$ cat src/rtl/uart_pkg.sv
// Shared UART definitions: bit-period math used by both RX and TX controllers,
// and the receiver state encoding.
package uart_pkg;

  typedef enum logic [2:0] {
    IDLE  = 3'd0,
    START = 3'd1,
    DATA  = 3'd2,
    STOP  = 3'd3,
    BREAK = 3'd4
  } rx_state_t;

  function automatic logic [31:0] one_cycle(input logic [31:0] clock_frequency,
                                            input logic [31:0] baud_rate);
    return clock_frequency / baud_rate;
  endfunction

  function automatic logic [31:0] half_cycle(input logic [31:0] clock_frequency,
                                             input logic [31:0] baud_rate);
    return one_cycle(clock_frequency, baud_rate) / 32'd2;
  endfunction

endpackage

$ cat src/rtl/sync_2ff.sv
// Two-flop synchronizer for a single asynchronous input; reset value selectable
// so idle-high lines do not glitch out of reset.
module sync_2ff #(
  parameter logic RST_VAL = 1'b1
) (
  input  logic clk,
  input  logic rst,
  input  logic d,
  output logic q
);

  logic meta;

  always_ff @(posedge clk) begin
    if (rst) begin
      meta <= RST_VAL;
      q    <= RST_VAL;
    end else begin
      meta <= d;
      q    <= meta;
    end
  end

endmodule

$ cat src/rtl/uart_receiver_controler.sv
// UART receive controller: recovers start/data/stop frames from rxd and writes
// good words into the RX FIFO, flagging framing errors and overruns as pulses.
module uart_receiver_controler
  import uart_pkg::*;
#(
  parameter logic [31:0] CLOCK_FREQUENCY = 32'd100_000_000,
  parameter logic [31:0] BAUD_RATE       = 32'd115200,
  parameter logic [31:0] WORD_WIDTH      = 32'd8
) (
  input  logic                  clk,
  input  logic                  rst,
  input  logic                  rxd,
  input  logic                  full,
  output logic [WORD_WIDTH-1:0] dout,
  output logic                  we,
  output logic                  frame_error,
  output logic                  overrun
);

  localparam logic [31:0] ONE_CYCLE  = one_cycle(CLOCK_FREQUENCY, BAUD_RATE);
  localparam logic [31:0] HALF_CYCLE = half_cycle(CLOCK_FREQUENCY, BAUD_RATE);

  logic                  rxs;
  rx_state_t             state, state_n;
  logic [31:0]           clocks, clocks_n;
  logic [31:0]           bits, bits_n;
  logic [WORD_WIDTH-1:0] data, data_n;
  logic [WORD_WIDTH-1:0] dout_n;
  logic                  we_n, frame_error_n, overrun_n;

  sync_2ff #(.RST_VAL(1'b1)) u_rxd_sync (
    .clk (clk),
    .rst (rst),
    .d   (rxd),
    .q   (rxs)
  );

  always_ff @(posedge clk) begin
    if (rst) begin
      state       <= IDLE;
      clocks      <= '0;
      bits        <= '0;
      data        <= '0;
      dout        <= '0;
      we          <= 1'b0;
      frame_error <= 1'b0;
      overrun     <= 1'b0;
    end else begin
      state       <= state_n;
      clocks      <= clocks_n;
      bits        <= bits_n;
      data        <= data_n;
      dout        <= dout_n;
      we          <= we_n;
      frame_error <= frame_error_n;
      overrun     <= overrun_n;
    end
  end

  always_comb begin
    state_n       = state;
    clocks_n      = clocks;
    bits_n        = bits;
    data_n        = data;
    dout_n        = dout;
    we_n          = 1'b0;
    frame_error_n = 1'b0;
    overrun_n     = 1'b0;
    case (state)
      IDLE: begin
        clocks_n = '0;
        bits_n   = '0;
        if (!rxs) state_n = START;
      end
      // Re-check the line at mid start bit so short glitches are ignored.
      START: begin
        if (clocks == HALF_CYCLE - 32'd1) begin
          clocks_n = '0;
          state_n  = rxs ? IDLE : DATA;
        end else begin
          clocks_n = clocks + 32'd1;
        end
      end
      DATA: begin
        if (clocks == ONE_CYCLE - 32'd1) begin
          data_n   = {rxs, data[WORD_WIDTH-1:1]};
          clocks_n = '0;
          bits_n   = bits + 32'd1;
          if (bits == WORD_WIDTH - 32'd1) state_n = STOP;
        end else begin
          clocks_n = clocks + 32'd1;
        end
      end
      STOP: begin
        if (clocks == ONE_CYCLE - 32'd1) begin
          clocks_n = '0;
          if (rxs) begin
            state_n = IDLE;
            if (full) begin
              overrun_n = 1'b1;
            end else begin
              dout_n = data;
              we_n   = 1'b1;
            end
          end else begin
            frame_error_n = 1'b1;
            state_n       = BREAK;
          end
        end else begin
          clocks_n = clocks + 32'd1;
        end
      end
      // Swallow a held-low line so a break reports only once.
      BREAK: begin
        clocks_n = '0;
        if (rxs) state_n = IDLE;
      end
      default: state_n = IDLE;
    endcase
  end

endmodule

$ cat config.mk
export PLATFORM = ihp-sg13g2
export DESIGN_NAME = uart_receiver_controler
export DESIGN_NICKNAME = d
export VERILOG_FILES = /design/src/rtl/uart_pkg.sv /design/src/rtl/sync_2ff.sv /design/src/rtl/uart_receiver_controler.sv
export SDC_FILE = /design/constraint.sdc
export NUM_CORES = 1
export LEC_CHECK = 0
export ABC_AREA = 1
export BUFFER_PORTS_ARGS = -buffer_cell sg13g2_buf_2
export CAP_MARGIN = 10
export CORE_MARGIN = 17
export CORE_UTILIZATION = 40
export DETAILED_ROUTE_END_ITERATION = 10
export GPL_ROUTABILITY_DRIVEN = 0
export GPL_TIMING_DRIVEN = 0
export SETUP_SLACK_MARGIN = 0.15
export SLEW_MARGIN = 25
export SYNTH_ARGS = -nofsm -noshare
export SYNTH_HDL_FRONTEND = slang
export SYNTH_SLANG_ARGS = --single-unit
$ cat constraint.sdc
create_clock -name clk -period 3 [get_ports clk]
set_input_delay 0.15 -clock clk [delete_from_list [all_inputs] [get_ports clk]]
set_output_delay 0.15 -clock clk [all_outputs]
set_load 0.05 [all_outputs]
==> flow_summary.ini, run 1 <==
[status]
status = complete, but fails checks
violations = fanout limit

[clocking]
clock_path_buffers = 2
hold_buffers = 0
cts_resized = 0
clk_pin_slew_ns = 0.03
htree_levels = 4
cts_sinks = 88
clkLatencyLatePin_ns = 0.29
post-cts-setup-buffer-count = 0
cts_tree = done
root_buffer = buf_8
cts-buffers-inserted = 17

[synthesis]
synth_xor_area_share_pct = 0.514
synthSimpleGateAreaFrac_pct = 32.4
ys_warn_count = 1
postSynthCellCount = 585
ys_top_cells_by_area = dfrbpq_1 51%, nor2_1 6.9%, nand2_1 6.8%
ys_seq_area_share_pct = 50.8
syn_area_um2 = 8480
synth_top_cell_area_share_pct = 50.8
synth_comb_area_leader = simple AND/OR/NAND/NOR gates
synth.largest_area_cell = dfrbpq_1
synth_seq_cells = 88
postSynthAreaPerCell_um2 = 14.5
synthMuxAreaShare_pct = 0
synth_compound_area_share_pct = 8.90
yosys.cell_types.count = 30

[critical_path]
path_buf_inv = 5
path_delay_family = simple AND/OR/NAND/NOR gates
worstSetupPathType = reg -> reg
slowest_stage = dfrbpq_1
r2r_setup_slack_ns = 1.01
path_cells = inv_1 -> nand4_1 -> nor4_1 -> nand2_1 -> nor2_1 -> inv_1 -> nor4_1 -> nand2_1 -> nor2_1 -> buf_2 -> buf_8 -> buf_1 -> nand2b_1 -> a21oi_1
path_max_fanout = 8
cpPeakStageDelay_ns = 0.19
endpoint_kind = flip-flop
rr_endpoint = bits[19]
crit_required_ns = 3.17
timing.rr.start = clocks[22]
reg2reg_depth = 14
critPathArrivalTime_ns = 2.16
startpoint_type = flip-flop

[final_layout]
final_cell_area_um2 = 10100
drive_above_1_share_pct = 8.00
nets = 723
n_antenna_cell = 0
area_delta_synth_final_pct = 19.6

[min_path]
worstHoldStart = full
hp-class = in -> reg
whs_path_depth = 2
hold_end = we

[sta]
skew_ns = 0.00317
drv_slew = 0
worst_slew_pin_slew_ns = 0.266
finalCritPeriodShare_pct = 66.3
timing.final.ws_setup_ns = 1.01
rsz0062_at_grt = no
slew_headroom_pct = 89.4
max_freq_mhz = 502
drv_fanout = 1
hold_viol_final = 0
tns_ns = 0
setup_viol = 0
fin_crit_ns = 1.99

[die]
die_area_um2 = 32300
tap_cells = 0
start_util_pct = 40.7
pin_count = 15
die_x_um = 180
fp.dieH_um = 180
std_cell_rows = 38
design.core.area_um2 = 20800

[global_route]
grtUsageTotal_pct = 6.30
use_metal2_pct = 16.5
antenna_found_initial = 0
grt_pass1_vias = 3926
gr-max-usage-layer = Metal2
grt_max_degree = 17
metal4_usage_pct = 0.0282
overflow = 0
grt_pass1_wl_um = 23600
use_metal3_pct = 9.50

[routing]
ant_nets = 0
vias_per_cell = 5.57
drc = 0
dr.pass1.iters = 4
vias = 4041
wl_per_cell_um = 19.7
drtIter0Drc = 154
wirelength_um = 14300

[power_and_ir_drop]
max-vdd-ir-drop_mv = 2.96
powerDensity_nw_per_um2 = 309
leakagePower_nw = 708

[placement]
hpwl_um = 11100
place_worst_setup_slack_ns = 1.02
place_area_um2 = 9330
portBuffers = 13

[run]
drv_cap = 0
## kinds of logic (layout without fill, tap and decap cells)
kind of cell	count (synthesis)	count (layout)
other	1	88
AO/OA/AOI/OAI	81	81
AND/OR/NAND/NOR	318	318
XOR/XNOR	3	3
flip-flops	88	88
buffers and inverters	94	147
## Yosys cell counts
cell and instances:
nand4_1 10, and2_1 3, a21oi_2 1, buf_8 3, tiehi 1, nand2_2 6
a21oi_1 52, and3_1 3, nand3_1 29, nor2b_1 5, xnor2_1 1, nor4_1 20
inv_1 72, inv_4 1, nor2b_2 2, nor3_1 56, nand2b_1 9, xor2_1 2
buf_1 13, buf_4 1, nand2_1 80, nor2_2 3, dfrbpq_1 88, o21ai_1 24
a21o_1 4, nand3b_1 4, nor3_2 7, inv_2 2, buf_2 2, nor2_1 81
## sequential cells by signal, indices dropped and copies added, names as in the netlist
name,flops
we,1
dout,8
data,8
frame_error,1
state,3
u_rxd_sync.meta,1
bits,32
overrun,1
clocks,32
u_rxd_sync.q,1
## power breakdown
group          total (mW)  switching, mW  internal [mW]
clock network        1.18          0.372          0.805
logic               0.326          0.244         0.0823
registers            1.63        0.00953           1.62
total                3.13          0.625           2.51
## cell type report
cell class                      count  area (um^2)
Multi-Input combinational cell    402         3550
Fill cell                        1240        10700
Clock buffer                       17          749
Clock inverter                      8         43.5
Tie cell                           88          639
Buffer                             19          198
Sequential cell                    88         4310
Inverter                           75          417
Timing Repair Buffer               28          236
## metrics by stage
stage	utilization, %	total power, mW	hold WS, ns	std cells
after global routing	48.7	3.25	0.0130	725
after detailed placement	44.8	1.97	0.264	699
after CTS	48.6	3.16	0.00313	724
final	48.7	3.13	0.0305	725
after global placement	44.3	1.94	0.270	685
after floorplan	-	1.86	0.211	672
## cells in the final DEF (no fill, tap or decap), types with 20 or more instances in the layout
cell type	netlist	layout
a21oi_1	52	52
buf_1	13	27
dfrbpq_1	88	88
inv_1	72	80
nand2_1	80	80
nand3_1	29	29
nor2_1	81	81
nor3_1	56	56
nor4_1	20	20
o21ai_1	24	24
tiehi	1	88
## worst max path at each step
stage | slack, ns | depth (start not counted) | to | start
floorplan | 1.48 | 13 | clocks[31] | clocks[6]
global placement | 1.17 | 11 | bits[9] | clocks[6]
detailed placement | 1.02 | 14 | bits[17] | clocks[22]
CTS | 1.0 | 14 | bits[17] | clocks[22]
global route | 0.83 | 14 | bits[19] | clocks[22]
finish | 1.01 | 14 | bits[19] | clocks[22]
## routing by layer
layer,wire (um),part of all wire (%)
Metal4,502,3.5
Metal5,0,0
Metal2,8080,57
Metal3,5710,40
(Power assumes the default switching activity.)
==> inputs of run 2 (changes only) <==
Settings changed: ABC_AREA 1 to 0.
Clock period 3 ns to 1.7 ns, I/O delays scaled along.
==> run 2 against run 1 <==
Net effect:
- synthesized cell count fell by 7.0%
- critical endpoint is now bits[4]
- clock-buffer cell count unchanged
- wire length rose by 16%
- flip-flop and latch count unchanged
- non-clock buffer count grew 84
- core utilization rose by 7.1 points
- cell area grew 17%
- largest power group unchanged
- the run still ends with fanout limit unresolved
- die area up 3.5%
- worst hold slack improved by 0.13 ns
==> flow_summary.ini, run 2 <==
[status]
status = complete, but fails checks
violations = fanout limit

[sta]
finalCritPeriodShare_pct = 96.7
drv_fanout = 1
skew_ns = 0.00376
max_freq_mhz = 609
drv_slew = 0
fin_crit_ns = 1.64
tns_ns = 0
slew_headroom_pct = 90.0
worst_slew_pin_slew_ns = 0.252
holdWs_ns = 0.163
setup_viol = 0
hold_viol_final = 0
rsz0062_at_grt = yes

[global_route]
grt_pass1_wl_um = 26400
grt_max_degree = 17
antenna_found_initial = 0
overflow = 0
grt_pass1_vias = 4251
grtUsageTotal_pct = 6.75

[clocking]
clkLatencyLatePin_ns = 0.30
clk_pin_slew_ns = 0.03
clock_path_buffers = 2
cts-buffers-inserted = 17
cts_sinks = 88
cts_tree = done
root_buffer = buf_8
htree_levels = 4

[final_layout]
drive_above_1_share_pct = 22.1
final_core_util_pct = 55.8
area_delta_synth_final_pct = 34.4
layout_common_cells = 88 x tiehi, 73 x dfrbpq_1, 68 x buf_1
nets = 743
layout_commonest_cell = tiehi
finalNonFillerCells = 745
top_regs = bits: 32 flops, clocks: 32 flops
n_antenna_cell = 0

[synthesis]
ys_top_cells_by_area = dfrbpq_1 49%, nor2_1 5.3%, nand2_1 4.5%
synth_flop_cell = dfrbpq_1
synthSimpleGateAreaFrac_pct = 30.9
synth_compound_area_share_pct = 5.62
postSynthAreaPerCell_um2 = 16.3
ys_seq_area_share_pct = 48.7
synth_top_cell_area_share_pct = 48.7
ys_warn_count = 1
synth_seq_cells = 88
synth_xor_area_share_pct = 5.09
yosys.cell_types.count = 34
postSynthCellCount = 544
synth_most_common_cell = dfrbpq_1
syn_area_um2 = 8840
synth_comb_area_leader = simple AND/OR/NAND/NOR gates
synth_common_cells = 88 x dfrbpq_1, 65 x nor2_1, 55 x nand2_1, 30 x a21oi_1, 28 x nor3_1
synthMuxAreaShare_pct = 3.69
synth.largest_area_cell = dfrbpq_1

[critical_path]
crit_required_ns = 1.88
path_buf_inv = 7
path_max_fanout = 8
critPathArrivalTime_ns = 1.82
startpoint_type = flip-flop
cpPeakStageDelay_ns = 0.18
worstSetupPathType = reg -> reg
endpoint_kind = flip-flop
path_cells = buf_4 -> buf_4 -> nor4_2 -> and2_2 -> and3_1 -> buf_8 -> o21ai_1 -> buf_4 -> buf_16 -> buf_16 -> buf_16 -> nor3_2 -> mux2_1
path_delay_family = buffers and inverters
slowest_stage = mux2_1

[power_and_ir_drop]
leakagePower_nw = 662
max-vdd-ir-drop_mv = 4.88
powerDensity_nw_per_um2 = 424
power_mw = 5.04

[die]
std_cell_rows = 38
design.core.area_um2 = 21300
pin_count = 15
start_util_pct = 41.5
tap_cells = 0
die_x_um = 183
fp.dieH_um = 183
die_area_um2 = 33400

[placement]
hpwl_um = 11300
dp_cells = 668
portBuffers = 14

[routing]
vias = 4289
wl_per_cell_um = 22.3
dr.pass1.iters = 4
wirelength_um = 16600
drc = 0
vias_per_cell = 5.76
drtIter0Drc = 298
ant_nets = 0

[run]
drv_cap = 0

[min_path]
hp-class = in -> reg
==> run 2: area by class of cell <==
type | count | area, um^2
Buffer | 42 | 562
Tie cell | 88 | 639
Multi-Input combinational cell | 394 | 4410
Timing Repair Buffer | 89 | 1040
Sequential cell | 88 | 4340
Clock buffer | 17 | 749
Fill cell | 1156 | 9420
Clock inverter | 8 | 43.5
Inverter | 19 | 103
==> run 2: path summary, 6_finish.rpt <==
check,startpoint,to,slack [ns],cells past startpoint
max,clocks[17],bits[4],0.06,13
min,rst,bits[23],0.16,4
max reg2reg,clocks[17],bits[4],0.06,13
min reg2reg,u_rxd_sync.meta,u_rxd_sync.q,0.28,1
==> run 2: cell families after synthesis <==
family	count (synthesis)
compound gates	53
xor+xnor	31
buf+inv	61
flops	88
mux	18
other cells	1
simple gates	292
==> run 2: worst reg2reg max path, stage by stage (launching register included) <==
cell      delay (ns)
dfrbpq_1        0.17
buf_4           0.08
buf_4           0.09
nor4_2          0.13
and2_2          0.17
and3_1          0.15
buf_8           0.08
o21ai_1         0.06
buf_4           0.10
buf_16          0.08
buf_16          0.07
buf_16          0.08
nor3_2          0.10
mux2_1          0.18
==> run 2: what timing repair did <==
action	CTS	global route
hold endpoints to repair	3	0
pin swaps	32	40
hold buffers	2	0
setup endpoints to repair	59	77
setup buffers	23	27
gates resized for setup	48	96
cloned	0	0
==> run 2: report_power, final <==
part	total, mW	internal, mW	switching (mW)
logic	0.156	0.0676	0.0881
registers	2.81	2.81	0.00139
clock network	2.08	1.42	0.655
==> run 2: routing by layer <==
layer	up-vias	share of wire (%)	global-route usage [%]	wire length [um]
Metal1	2258	-	-	-
Metal3	139	40	9.99	6630
Metal5	-	0	0	0
Metal4	0	3.8	0	639
Metal2	1892	56	17.9	9350
==> run 2: through the flow <==
stage,cell area [um^2],setup WS [ns]
global placement,9600,0.0398
finish,11900,0.0568
detailed placement,9770,-0.432
CTS,11100,0.0512
floorplan,9470,0.205
global route,11900,-0.0331
==> inputs of run 3 (changes only) <==
Settings changed: CORE_ASPECT_RATIO set to 1.75.
==> run 3 against run 2 <==
Net effect:
- the flow still finishes with violations (fanout limit)
- largest power group unchanged
- cell area fell by 1.2%
- cell count rose by 0.94%
- via count rose by 1.4%
- die area rose by 1.2%
- setup slack improved by 0.036 ns
- critical endpoint is now bits[26]
==> flow_summary.ini, run 3 (same netlist as run 2, synthesis figures left out) <==
[placement]
place_area_um2 = 9770
portBuffers = 14
dp_cells = 668
place_worst_setup_slack_ns = -0.410
hpwl_um = 12200

[sta]
max_freq_mhz = 622
drv_slew = 0
setup_viol = 0
rsz0062_at_grt = yes
finalCritPeriodShare_pct = 94.5
timing.final.ws_setup_ns = 0.0927
worst_slew_pin_slew_ns = 0.270
slew_headroom_pct = 89.2
hold_viol_final = 0
tns_ns = 0
drv_fanout = 1
skew_ns = 0.00486
holdWs_ns = 0.146
fin_crit_ns = 1.61

[routing]
ant_nets = 0
vias_per_cell = 5.78
dr.pass1.iters = 4
wl_metal3_um = 5250
top_layer_used = Metal4
drc = 0
drt-metal2-wl_um = 10600
metal4WireLength_um = 1270
wirelength_um = 17100
drtIter0Drc = 300
vias = 4348
wl_per_cell_um = 22.8

[die]
design.core.area_um2 = 21600
pin_count = 15
std_cell_rows = 51
start_util_pct = 41.0
tap_cells = 0
die_x_um = 146
fp.dieH_um = 231
die_area_um2 = 33800

[global_route]
grt_pass1_vias = 3958
grt_pass1_wl_um = 26100
overflow = 0
grtUsageTotal_pct = 6.81
antenna_found_initial = 0
grt_max_degree = 17

[final_layout]
top_regs = bits: 32 flops, clocks: 32 flops
area_delta_synth_final_pct = 32.8
drive_above_1_share_pct = 18.2
layout_commonest_cell = tiehi
final_core_util_pct = 54.5
finalNonFillerCells = 752
n_antenna_cell = 0
final_cell_area_um2 = 11700
layout_common_cells = 88 x tiehi, 78 x buf_1, 68 x dfrbpq_1
nets = 750

[power_and_ir_drop]
leakagePower_nw = 687
max-vdd-ir-drop_mv = 5.94
powerDensity_nw_per_um2 = 429
power_mw = 5.03

[critical_path]
startpoint_type = flip-flop
crit_required_ns = 1.88
path_max_fanout = 8
critPathArrivalTime_ns = 1.79
endpoint_kind = flip-flop
worstSetupPathType = reg -> reg

[clocking]
clk_pin_slew_ns = 0.03
clock_path_buffers = 2
cts_sinks = 88
htree_levels = 4
clkLatencyLatePin_ns = 0.30
cts_tree = done
cts-buffers-inserted = 17
root_buffer = buf_8

[min_path]
hp-class = in -> reg

[run]
drv_cap = 0

[status]
status = complete, but fails checks
violations = fanout limit
[run 3: cell types whose count changed in the layout (fill, tap and decap cells not counted), moves of 3 or more]
cell	before	now
nor2_2	5	2
nor2_1	60	63
nand2_2	10	3
a21oi_1	19	26
nor3_2	25	17
buf_1	68	78
dfrbpq_2	15	20
nor3_1	12	20
a21oi_2	11	4
dfrbpq_1	73	68
buf_2	33	30
nand2_1	45	52
[run 3: worst paths after layout]
| kind | depth (start not counted) | slack [ns] | start | to |
|---|---|---|---|---|
| hold / removal | 4 | 0.15 | rst | bits[23] |
| hold reg to reg | 1 | 0.29 | u_rxd_sync.meta | u_rxd_sync.q |
| setup reg to reg | 12 | 0.09 | clocks[11] | bits[26] |
| setup / recovery | 12 | 0.09 | clocks[11] | bits[26] |
[run 3: routing by layer]
layer   vias to the layer above  global-route usage, %
Metal3                      155                   7.49
Metal5                        -                      0
Metal4                        0                  0.733
Metal1                     2272                      -
Metal2                     1921                   20.6
[run 3: worst max-delay path, cell delays in order (launching register included)]
cell,delay (ns)
dfrbpq_2,0.19
buf_8,0.07
nor4_2,0.11
and4_1,0.21
and3_1,0.15
buf_8,0.08
o21ai_1,0.05
buf_4,0.10
buf_16,0.08
buf_16,0.07
buf_16,0.07
nor3_2,0.12
mux2_1,0.18
[run 3: layout make-up]
class	count	area, um^2
Clock inverter	8	43.5
Sequential cell	88	4350
Fill cell	1197	9820
Tie cell	88	639
Timing Repair Buffer	96	1100
Buffer	42	524
Clock buffer	17	749
Multi-Input combinational cell	394	4240
Inverter	19	103
[run 3: where the power goes]
part           switching (mW)  internal (mW)  total [mW]
Sequential            0.00124           2.81        2.81
Combinational          0.0901         0.0656       0.156
Clock                   0.647           1.42        2.07
[run 3: timing repair]
item / 4_1_cts / 5_1_grt
gates resized for setup: 57 / 54
setup buffers: 27 / 30
hold endpoints to repair: 3 / 0
hold buffers: 2 / 0
endpoints found under the setup margin: 50 / 65
pin swaps: 28 / 39
